### src/rtl/fetch_sequencer_pkg.sv
// Shared types and constants for the instruction fetch sequencer and its IFB entry format.
// No logic; IFB entry is {2'b0, status[2:0], 1'b0, instr[31:0]}.
// Status codes distinguish clean fetches from bus errors.
package p_hardisc;

    localparam int IFB_WIDTH = 38;

    localparam logic [2:0] FETCH_VALID = 3'b001;
    localparam logic [2:0] FETCH_BSERR = 3'b010;

    typedef enum logic [1:0] {
        IDLE  = 2'd0,
        FETCH = 2'd1,
        HOLD  = 2'd2
    } fsq_state_t;

    function automatic logic [31:0] word_align(input logic [31:0] addr);
        return {addr[31:2], 2'b00};
    endfunction

endpackage

### src/rtl/fetch_sequencer_secded.sv
// SECDED (Hamming 38,32 plus overall parity) check bits for a 32-bit word; built only with IFB_CHECKSUM_EN.
// Latency: combinational.
// Backpressure: none.
`ifdef IFB_CHECKSUM_EN
module secded_encode (
    input  logic [31:0] data,
    output logic [6:0]  checksum
);

    logic [5:0] hp;

    // Data bits occupy the non-power-of-two codeword positions 3,5,6,7,9,...
    always_comb begin
        int di;
        hp = '0;
        di = 0;
        for (int pos = 1; pos <= 38; pos++) begin
            if ((pos & (pos - 1)) != 0) begin
                for (int b = 0; b < 6; b++) begin
                    if (pos[b]) hp[b] = hp[b] ^ data[di];
                end
                di++;
            end
        end
        checksum = {^{data, hp}, hp};
    end

endmodule
`endif

### src/rtl/fetch_sequencer.sv
// Instruction fetch sequencer: issues word fetches on the bus and pushes responses into the IFB; IFB_CHECKSUM_EN adds SECDED.
// Latency: response to IFB push is combinational (0 cycles); request issues the cycle after start/redirect.
// Backpressure: requests are throttled by free IFB slots and MAX_OUTST in-flight fetches.
module fetch_sequencer
    import p_hardisc::*;
#(
    parameter int SIZE      = 2,
    parameter int MAX_OUTST = 2
) (
    input  logic                 s_clk_i,
    input  logic                 s_rst_i,
    input  logic                 s_start_i,
    input  logic [31:0]          s_boot_addr_i,
    input  logic                 s_redirect_i,
    input  logic [31:0]          s_redirect_addr_i,
    input  logic [SIZE-1:0]      s_ifb_occupied_i,
    input  logic                 s_ifb_pop_i,
    output logic                 s_bus_req_o,
    output logic [31:0]          s_bus_addr_o,
    input  logic                 s_bus_gnt_i,
    input  logic                 s_bus_rvalid_i,
    input  logic [31:0]          s_bus_rdata_i,
    input  logic                 s_bus_err_i,
    output logic                 s_push_o,
    output logic [IFB_WIDTH-1:0] s_data_o,
    output logic [6:0]           s_checksum_o,
    output logic                 s_flush_o,
    output logic [1:0]           s_outst_o
);

    fsq_state_t  state, state_nxt;
    logic [31:0] pc, pc_nxt;
    logic [1:0]  outst, outst_nxt;
    logic [1:0]  discard, discard_nxt;
    logic [31:0] occ_cnt, free;
    logic        grant, rsp;

    always_ff @(posedge s_clk_i or posedge s_rst_i) begin
        if (s_rst_i) begin
            state   <= IDLE;
            pc      <= '0;
            outst   <= '0;
            discard <= '0;
        end else begin
            state   <= state_nxt;
            pc      <= pc_nxt;
            outst   <= outst_nxt;
            discard <= discard_nxt;
        end
    end

    // A slot popped this cycle can already be refilled by this cycle's request.
    always_comb begin
        occ_cnt = '0;
        for (int i = 0; i < SIZE; i++) begin
            occ_cnt = occ_cnt + 32'(s_ifb_occupied_i[i]);
        end
        free = 32'(SIZE) - occ_cnt + 32'(s_ifb_pop_i);
    end

    always_comb begin
        s_bus_req_o  = (state == FETCH) && !s_redirect_i
                       && (32'(outst) < 32'(MAX_OUTST)) && (32'(outst) < free);
        s_bus_addr_o = pc;
        s_outst_o    = outst;
        s_flush_o    = s_redirect_i && !s_rst_i;

        grant = s_bus_req_o && s_bus_gnt_i;
        rsp   = s_bus_rvalid_i && (outst != 2'd0);

        s_push_o = rsp && !s_redirect_i && (discard == 2'd0);
        s_data_o = '0;
        if (s_push_o) begin
            s_data_o = {2'b00, (s_bus_err_i ? FETCH_BSERR : FETCH_VALID), 1'b0, s_bus_rdata_i};
        end

        outst_nxt = outst;
        if (grant && !rsp && (32'(outst) < 32'(MAX_OUTST))) begin
            outst_nxt = outst + 2'd1;
        end else if (!grant && rsp) begin
            outst_nxt = outst - 2'd1;
        end

        // On redirect every fetch still owed by the bus belongs to the old stream.
        discard_nxt = discard;
        if (s_redirect_i) begin
            discard_nxt = outst - {1'b0, rsp};
        end else if (rsp && (discard != 2'd0)) begin
            discard_nxt = discard - 2'd1;
        end

        state_nxt = state;
        pc_nxt    = pc;
        if (grant) begin
            pc_nxt = pc + 32'd4;
        end
        unique case (state)
            IDLE: begin
                if (s_start_i) begin
                    state_nxt = FETCH;
                    pc_nxt    = word_align(s_boot_addr_i);
                end
            end
            FETCH: begin
                if (s_push_o && s_bus_err_i) state_nxt = HOLD;
            end
            HOLD: ;
            default: state_nxt = IDLE;
        endcase
        if (s_redirect_i) begin
            state_nxt = FETCH;
            pc_nxt    = word_align(s_redirect_addr_i);
        end
    end

`ifdef IFB_CHECKSUM_EN
    secded_encode u_secded (
        .data     (s_data_o[31:0]),
        .checksum (s_checksum_o)
    );
`else
    assign s_checksum_o = '0;
`endif

    gnt_needs_req: assert property (@(posedge s_clk_i) disable iff (s_rst_i)
        s_bus_gnt_i |-> s_bus_req_o);
    rvalid_needs_outst: assert property (@(posedge s_clk_i) disable iff (s_rst_i)
        s_bus_rvalid_i |-> (outst != 2'd0));

endmodule

### config.mk
export PLATFORM = asap7
export DESIGN_NAME = fetch_sequencer
export DESIGN_NICKNAME = d
export VERILOG_FILES = /design/src/rtl/fetch_sequencer_pkg.sv /design/src/rtl/fetch_sequencer_secded.sv /design/src/rtl/fetch_sequencer.sv
export SDC_FILE = /design/constraint.sdc
export NUM_CORES = 1
export LEC_CHECK = 0
export ABC_CLOCK_PERIOD_IN_PS = 340
export BUFFER_PORTS_ARGS = -buffer_cell BUFx2_ASAP7_75t_R
export CAP_MARGIN = 10
export CORE_MARGIN = 1.5
export CORE_UTILIZATION = 48
export CORNER = BC
export CTS_CLUSTER_DIAMETER = 25
export CTS_CLUSTER_SIZE = 10
export DETAILED_ROUTE_END_ITERATION = 7
export GPL_TIMING_DRIVEN = 0
export PLACE_DENSITY = 0.83
export SLEW_MARGIN = 10
export SYNTH_ARGS = -nofsm -noshare
export SYNTH_HDL_FRONTEND = slang
export SYNTH_SLANG_ARGS = --single-unit
### constraint.sdc
# times in ps, capacitances in fF
create_clock -name s_clk_i -period 340 [get_ports s_clk_i]
set_clock_uncertainty 10 [all_clocks]
set_input_delay 17 -clock s_clk_i [delete_from_list [all_inputs] [get_ports s_clk_i]]
set_output_delay 17 -clock s_clk_i [all_outputs]
set_load 2 [all_outputs]
==> results of run 1 <==
## where the power goes
| group | switching [µW] | internal, µW |
|---|---|---|
| combinational | 157 | 179 |
| sequential | 29.3 | 165 |
| clock | 53.1 | 43.4 |
| total | 239 | 388 |
## per-layer routing
metal	routed length, µm	part of all wire (%)	track usage [%]
M2	484	31	23.1
M3	728	46	22.7
M4	233	15	4.93
M5	124	7.9	4.53
M6	3	0.19	0
M7	0	0	0
## flip-flops by register name, indices dropped and copies added (netlist names)
register and flops:
s_bus_addr_o 30, discard 2, state 2, s_outst_o 2
## worst min-delay path, stage by stage
cell     delay (ps)
BUFx2            11
AND3x1           10
AO221x1          14
BUFx2            13
## logic make-up after synthesis
kind of cell / count (synthesis)
DFF: 36
buffers and inverters: 89
AOI/OAI and AO/OA: 84
and+or+nand+nor: 147
xor gates and xnor gates: 21
other: 2
## repair_timing
action	CTS	global route
hold buffers	65	0
gates resized for setup	0	0
endpoints found under the hold margin	33	0
endpoints found under the setup margin	0	0
## how the worst max path moves through the flow
stage | startpoint | to | slack [ps]
after floorplan | s_bus_addr_o[18]$_DFF_PP0_ | s_bus_addr_o[29]$_DFF_PP0_ | 85
after global placement | s_bus_addr_o[18]$_DFF_PP0_ | s_bus_addr_o[29]$_DFF_PP0_ | 76
after detailed placement | s_bus_addr_o[18]$_DFF_PP0_ | s_bus_addr_o[29]$_DFF_PP0_ | 74
after CTS | s_bus_addr_o[18]$_DFF_PP0_ | s_bus_addr_o[29]$_DFF_PP0_ | 58
after global routing | s_bus_addr_o[18]$_DFF_PP0_ | s_bus_addr_o[29]$_DFF_PP0_ | 53
final | s_bus_addr_o[18]$_DFF_PP0_ | s_bus_addr_o[29]$_DFF_PP0_ | 56
## through the flow
stage | power [µW] | util (%)
floorplan | 415 | -
global placement | 505 | 67.5
detailed placement | 509 | 67.5
CTS | 625 | 73.4
global route | 647 | 73.4
finish | 627 | 73.4
## layout make-up
class	instances	area share (%)
inverters	52	3.39
plain buffers	37	4.06
tie cells	49	3.18
multi-input cells	252	39.8
well taps	70	3.03
clock buffers	7	0.995
repair buffers	234	25.3
flip-flops and latches	36	20.2
## layout by cell type, fill, tap and decap left out, types with 2 or more instances in the layout
master       synthesis  routed
AND2x2              39      39
AND3x1              29      29
AND4x1               2       2
AND5x1               2       2
AO211x2              3       3
AO21x1              27      27
AO221x1             11      11
AO22x1               2       2
AO31x2               2       2
BUFx2               34     274
BUFx3                3       3
DFFASRHQNx1         36      36
INVx1               51      51
NAND2x1              5       5
NOR2x1               8       8
NOR3x1               2       2
OA211x2              3       3
OA21x2              27      27
OAI21x1              4       4
OR2x2                7       7
OR3x1               26      26
OR3x4                3       3
OR4x1               11      11
OR5x1               13      13
TIEHIx1              1      36
TIELOx1              1      13
XNOR2x1              4       4
XNOR2x2             16      16
==> impl_metrics.toml, run 1 <==
[status]
status = "finished clean"

[clocking]
cts_tree = "done"
postCtsSetupBuffers = 0
clk_pin_slew_ps = 27
ctsLongestPathBuffers = 2
cts_sinks = 36
root_buffer = "BUFx2"
htree_levels = 2
cts_buffers = 5
clk_latency_ps = 40

[routing]
drc = 0
wl_um = 1570
drtIter0Drc = 113
via_count = 4896
first_pass_iters = 5
via_per_inst = 6.64
ant_nets = 0
routedWlPerCell_um = 2.14

[setup_path]
cp_num_buf_inv = 1
crit_required_ps = 366
cp-end-kind = "register"
setup.worst_path.class = "register to register"
path_common_cell = "OR5x1"
start_kind = "register"
worstReg2RegStart = "s_bus_addr_o[18]$_DFF_PP0_"
crit_path_max_fanout = 6
cp_slowest_stage_delay_ps = 57
arrival_ps = 310
rr_worst_depth = 7
crit_family = "simple AND/OR/NAND/NOR gates"
path_cells = "OR3x1 > OR5x1 > OR5x1 > OR5x1 > XNOR2x1 > AO221x2 > BUFx2"
cpMaxStageDelayCell = "DFFASRHQNx1"
reg2reg_slack_ps = 56
r2r_end = "s_bus_addr_o[29]$_DFF_PP0_"
path_depth = 7

[die]
core_area_um2 = 91.9
io_pins = 188
rows = 35
fp.dieW_um = 12.7
die_area_um2 = 162
start_util_pct = 49.7
die_h_um = 12.7

[synthesis]
yosys.area_share.simple_pct = 30.2
seq_area_frac_synth_pct = 29.9
ys_types = 35
synth_compound_area_share_pct = 21.2
synth_adder_area_share_pct = 0
synth_comb_area_leader = "simple AND/OR/NAND/NOR gates"
netlist_instances = 379
yosys.area.top_type = "DFFASRHQNx1"
syn_area_um2 = 45.6
yosysWarningCount = 1
synth_xor_area_share_pct = 7.51
synth.top_cell.area_share_pct = 29.9
async_flop_share_pct = 100
yosysMostFrequentCell = "INVx1"
synth.avg_cell_area_um2 = 0.120
synthTopCellsByCount = "51 x INVx1, 39 x AND2x2, 36 x DFFASRHQNx1, 34 x BUFx2, 29 x AND3x1"
yosys_register_bits = 36
synth_top_flop_cell = "DFFASRHQNx1"
yosys-top-cells-area = "DFFASRHQNx1 30%, AND2x2 7.5%, OA21x2 6.0%"

[timing]
period_needed_ps = 284
setup_viol = 0
maxSlewHeadroom_pct = 24.4
rsz0062_at_grt = "false"
hold-worst-slack_ps = 0.464
setup_tns_ps = 0
clock.fmax_ghz = 3.52
worst_pin_slew_ps = 242
min_period_over_period_pct = 83.5
drv_slew = 0
hold_violations = 0
fin_ws_ps = 56.1

[power]
p_leak_uw = 0.0378
p_per_area_mw_per_mm2 = 9290
ir_drop_uv = 2940

[run]
drv_cap = 0

[finish]
design_area_um2 = 67.4
drive_gt1_share_pct = 57.1
fill_cells = 503
area_delta_synth_final_pct = 47.9
num_antenna_cells = 0
multi_input_area_um2 = 26.8
finalNetCount = 773
fin_cells = 737
seqCellArea_um2 = 13.6

[hold_path]
hold_class = "input port to register"
worst_hold_path.endpoint = "s_bus_addr_o[11]$_DFF_PP0_"
hp-start = "s_boot_addr_i[11]"
hold_path_depth = 4

[global_route]
grt-ovfl-total = 0
grt_pass1_vias = 4621
grt_max_degree = 38
grt_pass1_wl_um = 2370
groute.usage.overall_pct = 11.3

[placement]
placed_cells = 665
pre_cts_slack_ps = 74.2
placed_area_um2 = 62.0
portBuffers = 169
gp_congestion = 0.584
post-dp-hpwl_um = 1230
Note: power is estimated with default switching activity, not from simulation.
==> run 2, diff against run 1 <==
ABC_CLOCK_PERIOD_IN_PS = 290   (was 340)
clock period = 290 ps   (was 340 ps; I/O delays follow)
==> run 2 against run 1 <==
Core utilization rose by 2.1 points. Critical path depth unchanged. Wire length increased by 1.7%. Sequential share of layout area fell by 0.55 points. First-iteration DRC count increased by 19%. Critical path type unchanged. Via count rose by 2.7%. Worst setup slack got worse by 49 ps. Design area is 2.8% higher. Highest routed layer is now M5. Power grew 19%. Register-to-register slack worse by 49 ps. Maximum frequency grew 0.34%. Clock power increased by 19%.
==> impl_metrics.toml, run 2 (same netlist as run 1, synthesis figures left out) <==
[placement]
placed_cells = 665
post-dp-hpwl_um = 1230
portBuffers = 169
gp_congestion = 0.584
placed_area_um2 = 62.0

[setup_path]
crit_path_max_fanout = 6
reg2reg_slack_ps = 7
rr_worst_depth = 7
arrival_ps = 310
setup.worst_path.class = "register to register"
worstReg2RegStart = "s_bus_addr_o[18]$_DFF_PP0_"
crit_start = "s_bus_addr_o[18]$_DFF_PP0_"
cp-end-kind = "register"
r2r_end = "s_bus_addr_o[29]$_DFF_PP0_"
crit_required_ps = 318
start_kind = "register"
crit_end = "s_bus_addr_o[29]$_DFF_PP0_"

[power]
p_per_area_mw_per_mm2 = 10800
power_uw = 748
pwr-share-comb_pct = 54.1
sw_frac_of_total_pct = 38.2
seqPwrFrac_pct = 30.5
internal_power_uw = 462
p_clk_share_pct = 15.3
ir_drop_uv = 3400
p_sw_uw = 285
p_leak_uw = 0.0389

[timing]
rsz0062_at_grt = "false"
setup_viol = 0
hold_violations = 0
maxSlewHeadroom_pct = 25.1
period_needed_ps = 283
min_period_over_period_pct = 97.6
worst_pin_slew_ps = 240
setup_tns_ps = 0
drv_slew = 0
clock.fmax_ghz = 3.53

[finish]
fill_cells = 488
finalNetCount = 799
fin_cells = 763
final_common_cell = "BUFx2"
drive_gt1_share_pct = 58.7
layout_common_cells = "300 x BUFx2, 51 x INVx1, 39 x AND2x2, 36 x DFFASRHQNx1, 36 x TIEHIx1"
num_antenna_cells = 0
multi_input_area_um2 = 26.8
area_delta_synth_final_pct = 52.0
largest_reg_flops = 30
seqCellArea_um2 = 13.6
design_area_um2 = 69.3

[clocking]
postCtsSetupBuffers = 0
root_buffer = "BUFx2"
cts_buffers = 5
htree_levels = 2
clk_pin_slew_ps = 26
ctsLongestPathBuffers = 2
clk_latency_ps = 40
cts_sinks = 36
cts_tree = "done"

[global_route]
groute.usage.overall_pct = 11.5
grt_max_degree = 38
grt_pass1_wl_um = 2420
grt_pass1_vias = 4742
grt-ovfl-total = 0

[hold_path]
hold_path_depth = 4
hold_class = "input port to register"
hp-start = "s_redirect_addr_i[10]"

[status]
status = "finished clean"

[routing]
drc = 0
via_per_inst = 6.59
via_count = 5030
wl_um = 1600
routedWlPerCell_um = 2.10
ant_nets = 0
drtIter0Drc = 135
first_pass_iters = 4

[run]
drv_cap = 0

[die]
die_h_um = 12.7
io_pins = 188
fp.dieW_um = 12.7
start_util_pct = 49.7
rows = 35
core_area_um2 = 91.9
die_area_um2 = 162
-- run 2: cell count changes in the layout (fill, tap and decap cells not counted) --
cell / delta
BUFx2: +26
-- run 2: worst max-delay path, cell delays in order (launching register included) --
cell         delay, ps
DFFASRHQNx1         57
OR3x1               30
OR5x1               45
OR5x1               44
OR5x1               39
XNOR2x1             17
AO221x2             24
BUFx2               14
-- run 2: how the worst min path moves through the flow --
stage / to
6_report: s_bus_addr_o[10]$_DFF_PP0_
5_1_grt: s_bus_addr_o[10]$_DFF_PP0_
3_3_place_gp: s_bus_addr_o[13]$_DFF_PP0_
3_5_place_dp: s_bus_addr_o[13]$_DFF_PP0_
2_1_floorplan: s_bus_addr_o[13]$_DFF_PP0_
4_1_cts: s_bus_addr_o[18]$_DFF_PP0_
-- run 2: repair_timing --
action | in CTS | in global routing
gates resized for setup | 0 | 0
hold buffers | 89 | 2
endpoints found under the hold margin | 33 | 2
-- run 2: power groups by stage --
| stage | clock [µW] | sequential [µW] | combinational [µW] |
|---|---|---|---|
| after global placement | 0 | 232 | 360 |
| after CTS | 115 | 228 | 401 |
| final | 115 | 228 | 405 |
| after floorplan | 0 | 227 | 260 |
| after detailed placement | 0 | 232 | 364 |
| after global routing | 119 | 231 | 421 |
-- run 2: cell type report --
type	count	area share (%)
buffer	37	3.95
tie	49	3.09
inverter	52	3.30
timing repair buffer	260	27.3
tap	70	2.94
sequential	36	19.7
clock buffer	7	0.967
multi-input combinational	252	38.7
-- run 2: metrics by stage --
step           util (%)  hold slack [ps]  setup WS [ps]
2_1_floorplan         -             4.89           35.4
3_3_place_gp       67.5             17.7           26.3
3_5_place_dp       67.5             17.6           24.2
4_1_cts            75.3            0.196           7.71
5_1_grt            75.5           0.0172          0.779
6_report           75.5             1.65           7.07
-- run 2: per-layer routing --
metal | global-route usage, % | wire [µm] | vias to the layer above
M1 | - | - | 1870
M2 | 23.4 | 491 | 2499
M3 | 23.3 | 744 | 512
M4 | 4.79 | 240 | 149
M5 | 4.53 | 123 | 0
M6 | 0 | 0 | 0
M7 | 0 | 0 | -
==> run 3, diff against run 2 <==
ABC_AREA = 1   (was unset)
CORE_UTILIZATION = 30   (was 48)
PLACE_DENSITY = unset   (was 0.83)
==> run 3 against run 2 <==
Worst setup slack improved by 17 ps. Sequential share of layout area fell by 3.9 points. Core utilization fell by 27 points. Highest routed layer unchanged. Register-to-register slack improved by 23 ps. Power rose by 24%. Critical path type is now register to primary output. Synthesized cell count rose by 23%. Design area rose by 25%. Synthesized area rose by 21%. Die area rose by 69%. Maximum frequency rose by 6.4%.
==> impl_metrics.toml, run 3 <==
[status]
status = "finished clean"

[die]
die_h_um = 16.6
io_pins = 188
fp.dieW_um = 16.6
core_area_um2 = 179
rows = 49
start_util_pct = 30.8
die_area_um2 = 275

[hold_path]
hold_class = "input port to register"
hp-start = "s_boot_addr_i[3]"
worst_hold_path.endpoint = "s_bus_addr_o[3]$_DFFE_PP0P_"
hold_path_depth = 5

[placement]
placed_cells = 782
gp_congestion = 0.557
post-dp-hpwl_um = 1410
portBuffers = 169

[finish]
num_antenna_cells = 0
largest_reg_flops = 30
fin_cells = 965
area_delta_synth_final_pct = 56.4
finalNetCount = 972
drive_gt1_share_pct = 54.3
final_common_cell = "BUFx2"
layout_common_cells = "369 x BUFx2, 70 x NAND2x1, 63 x NOR2x1, 62 x INVx1, 59 x OAI21x1"

[timing]
hold_violations = 0
drv_slew = 0
rsz0062_at_grt = "false"
setup_viol = 0
worst_pin_slew_ps = 247
period_needed_ps = 266
clock.fmax_ghz = 3.76
maxSlewHeadroom_pct = 22.9
hold-worst-slack_ps = 0.536
min_period_over_period_pct = 91.7
setup_tns_ps = 0

[setup_path]
reg2reg_slack_ps = 30
path_common_cell = "BUFx2"
path_cells = "INVx6 > OAI21x1 > NOR2x1 > BUFx2 > AND2x2 > BUFx2"
cp-end-kind = "primary output"
setup.worst_path.class = "register to primary output"
r2r_end = "s_bus_addr_o[20]$_DFF_PP0_"
worstReg2RegStart = "s_outst_o[0]$_DFFE_PP0P_"
start_kind = "register"
rr_worst_depth = 10
crit_required_ps = 266
cpMaxStageDelayCell = "DFFASRHQNx1"
cp_slowest_stage_delay_ps = 67
crit_path_max_fanout = 10
arrival_ps = 241

[synthesis]
yosysMostFrequentCell = "NAND2x1"
synth.avg_cell_area_um2 = 0.118
syn_area_um2 = 55.2
synthTopCellsByCount = "70 x NAND2x1, 63 x NOR2x1, 62 x INVx1, 59 x OAI21x1, 51 x AND2x2"
seq_area_frac_synth_pct = 24.7
yosysWarningCount = 1
async_flop_share_pct = 100
ys_types = 35
synth_top_flop_cell = "DFFASRHQNx1"
netlist_instances = 468
yosys_register_bits = 36
yosys-top-cells-area = "DFFASRHQNx1 25%, OAI21x1 12%, NAND2x1 11%"
synth.top_cell.area_share_pct = 24.7
yosys.area.top_type = "DFFASRHQNx1"

[power]
ir_drop_uv = 2680
p_leak_uw = 0.0480
p_per_area_mw_per_mm2 = 10800

[routing]
drc = 0
wl_um = 1770
via_count = 5474
via_per_inst = 5.67
ant_nets = 0
routedWlPerCell_um = 1.83
first_pass_iters = 4
drtIter0Drc = 59

[clocking]
clk_pin_slew_ps = 19
cts_sinks = 36
cts_buffers = 5
htree_levels = 2
cts_tree = "done"
clk_latency_ps = 43
ctsLongestPathBuffers = 2
root_buffer = "BUFx4"

[global_route]
grt_pass1_wl_um = 2740
grt_pass1_vias = 5495
grt-ovfl-total = 0
groute.usage.overall_pct = 7.68
grt_max_degree = 37

[run]
drv_cap = 0
[run 3: cell types whose count changed after synthesis, moves of 12 or more]
cell     delta
NAND2x1    +65
NOR2x1     +55
OAI21x1    +55
AND3x1     -26
OR3x1      -26
AO21x1     -19
OA21x2     -17
XNOR2x2    -16
NAND3x1    +15
AOI21x1    +13
OR5x1      -13
AND2x2     +12
[run 3: per-stage QoR]
stage	power (µW)	utilization, %	cell area (µm²)	worst slack [ps]
3_5_place_dp	697	40.4	72.5	48.0
5_1_grt	962	48.2	86.4	15.5
3_3_place_gp	692	40.4	72.5	48.1
2_1_floorplan	573	-	57.3	64.2
4_1_cts	928	47.5	85.2	25.5
6_report	931	48.2	86.4	24.1
[run 3: power breakdown]
group | switching (µW) | internal (µW) | leakage [µW]
combinational | 265 | 248 | 0.0428
clock | 69.9 | 103 | 0.000989
sequential | 45.4 | 199 | 0.00421
[run 3: repair_timing]
| item | 4_1_cts | 5_1_grt |
|---|---|---|
| hold endpoints to repair | 35 | 15 |
| gates resized for setup | 0 | 0 |
| hold buffers | 159 | 16 |
| setup buffers | 0 | 0 |
[run 3: worst max path at each step]
stage	from	to	slack, ps	depth (start not counted)
floorplan	s_outst_o[0]$_DFFE_PP0P_	s_outst_o[0]$_DFFE_PP0P_	64	7
global placement	s_outst_o[0]$_DFFE_PP0P_	s_bus_addr_o[20]$_DFF_PP0_	48	9
detailed placement	s_outst_o[0]$_DFFE_PP0P_	s_bus_addr_o[20]$_DFF_PP0_	48	9
CTS	s_outst_o[0]$_DFFE_PP0P_	s_data_o[17]	25	6
global route	s_outst_o[0]$_DFFE_PP0P_	s_data_o[7]	15	6
finish	s_outst_o[0]$_DFFE_PP0P_	s_data_o[24]	24	6
[run 3: layout make-up]
cell class	instances	area, µm²
fillers	1015	92.9
multi-input cells	334	36.0
repair buffers	344	25.1
flip-flops and latches	36	13.6
inverters	65	2.95
well taps	98	2.86
plain buffers	31	2.61
tie cells	49	2.14
clock buffers	8	1.15
[run 3: cell families (layout without fill, tap and decap cells)]
kind of cell	after synthesis	count (layout)	share of synthesized area, %
compound gates	106	106	22.8
flops	36	36	24.7
simple gates	218	218	39.3
buf+inv	96	448	10.1
other cells	2	49	0.158
xor+xnor	10	10	2.96
[run 3: layer usage]
layer  vias to the layer above  wire length (µm)  share of wire (%)  global-route usage [%]
M5                           0               127                7.2                    3.24
M6                           0                 0                  0                       0
M2                        2810               612                 35                    15.2
M3                         325               882                 50                    16.4
M4                         146               142                8.0                    2.31
M1                        2193                 -                  -                       -
M7                           -                 0                  0                       0
[run 3: worst max-delay path, delay by kind of cell, from the launching register on]
family | cells | cell delay (ps)
compound gates | 1 | 23
buf+inv | 3 | 57
flops | 1 | 67
simple gates | 2 | 48
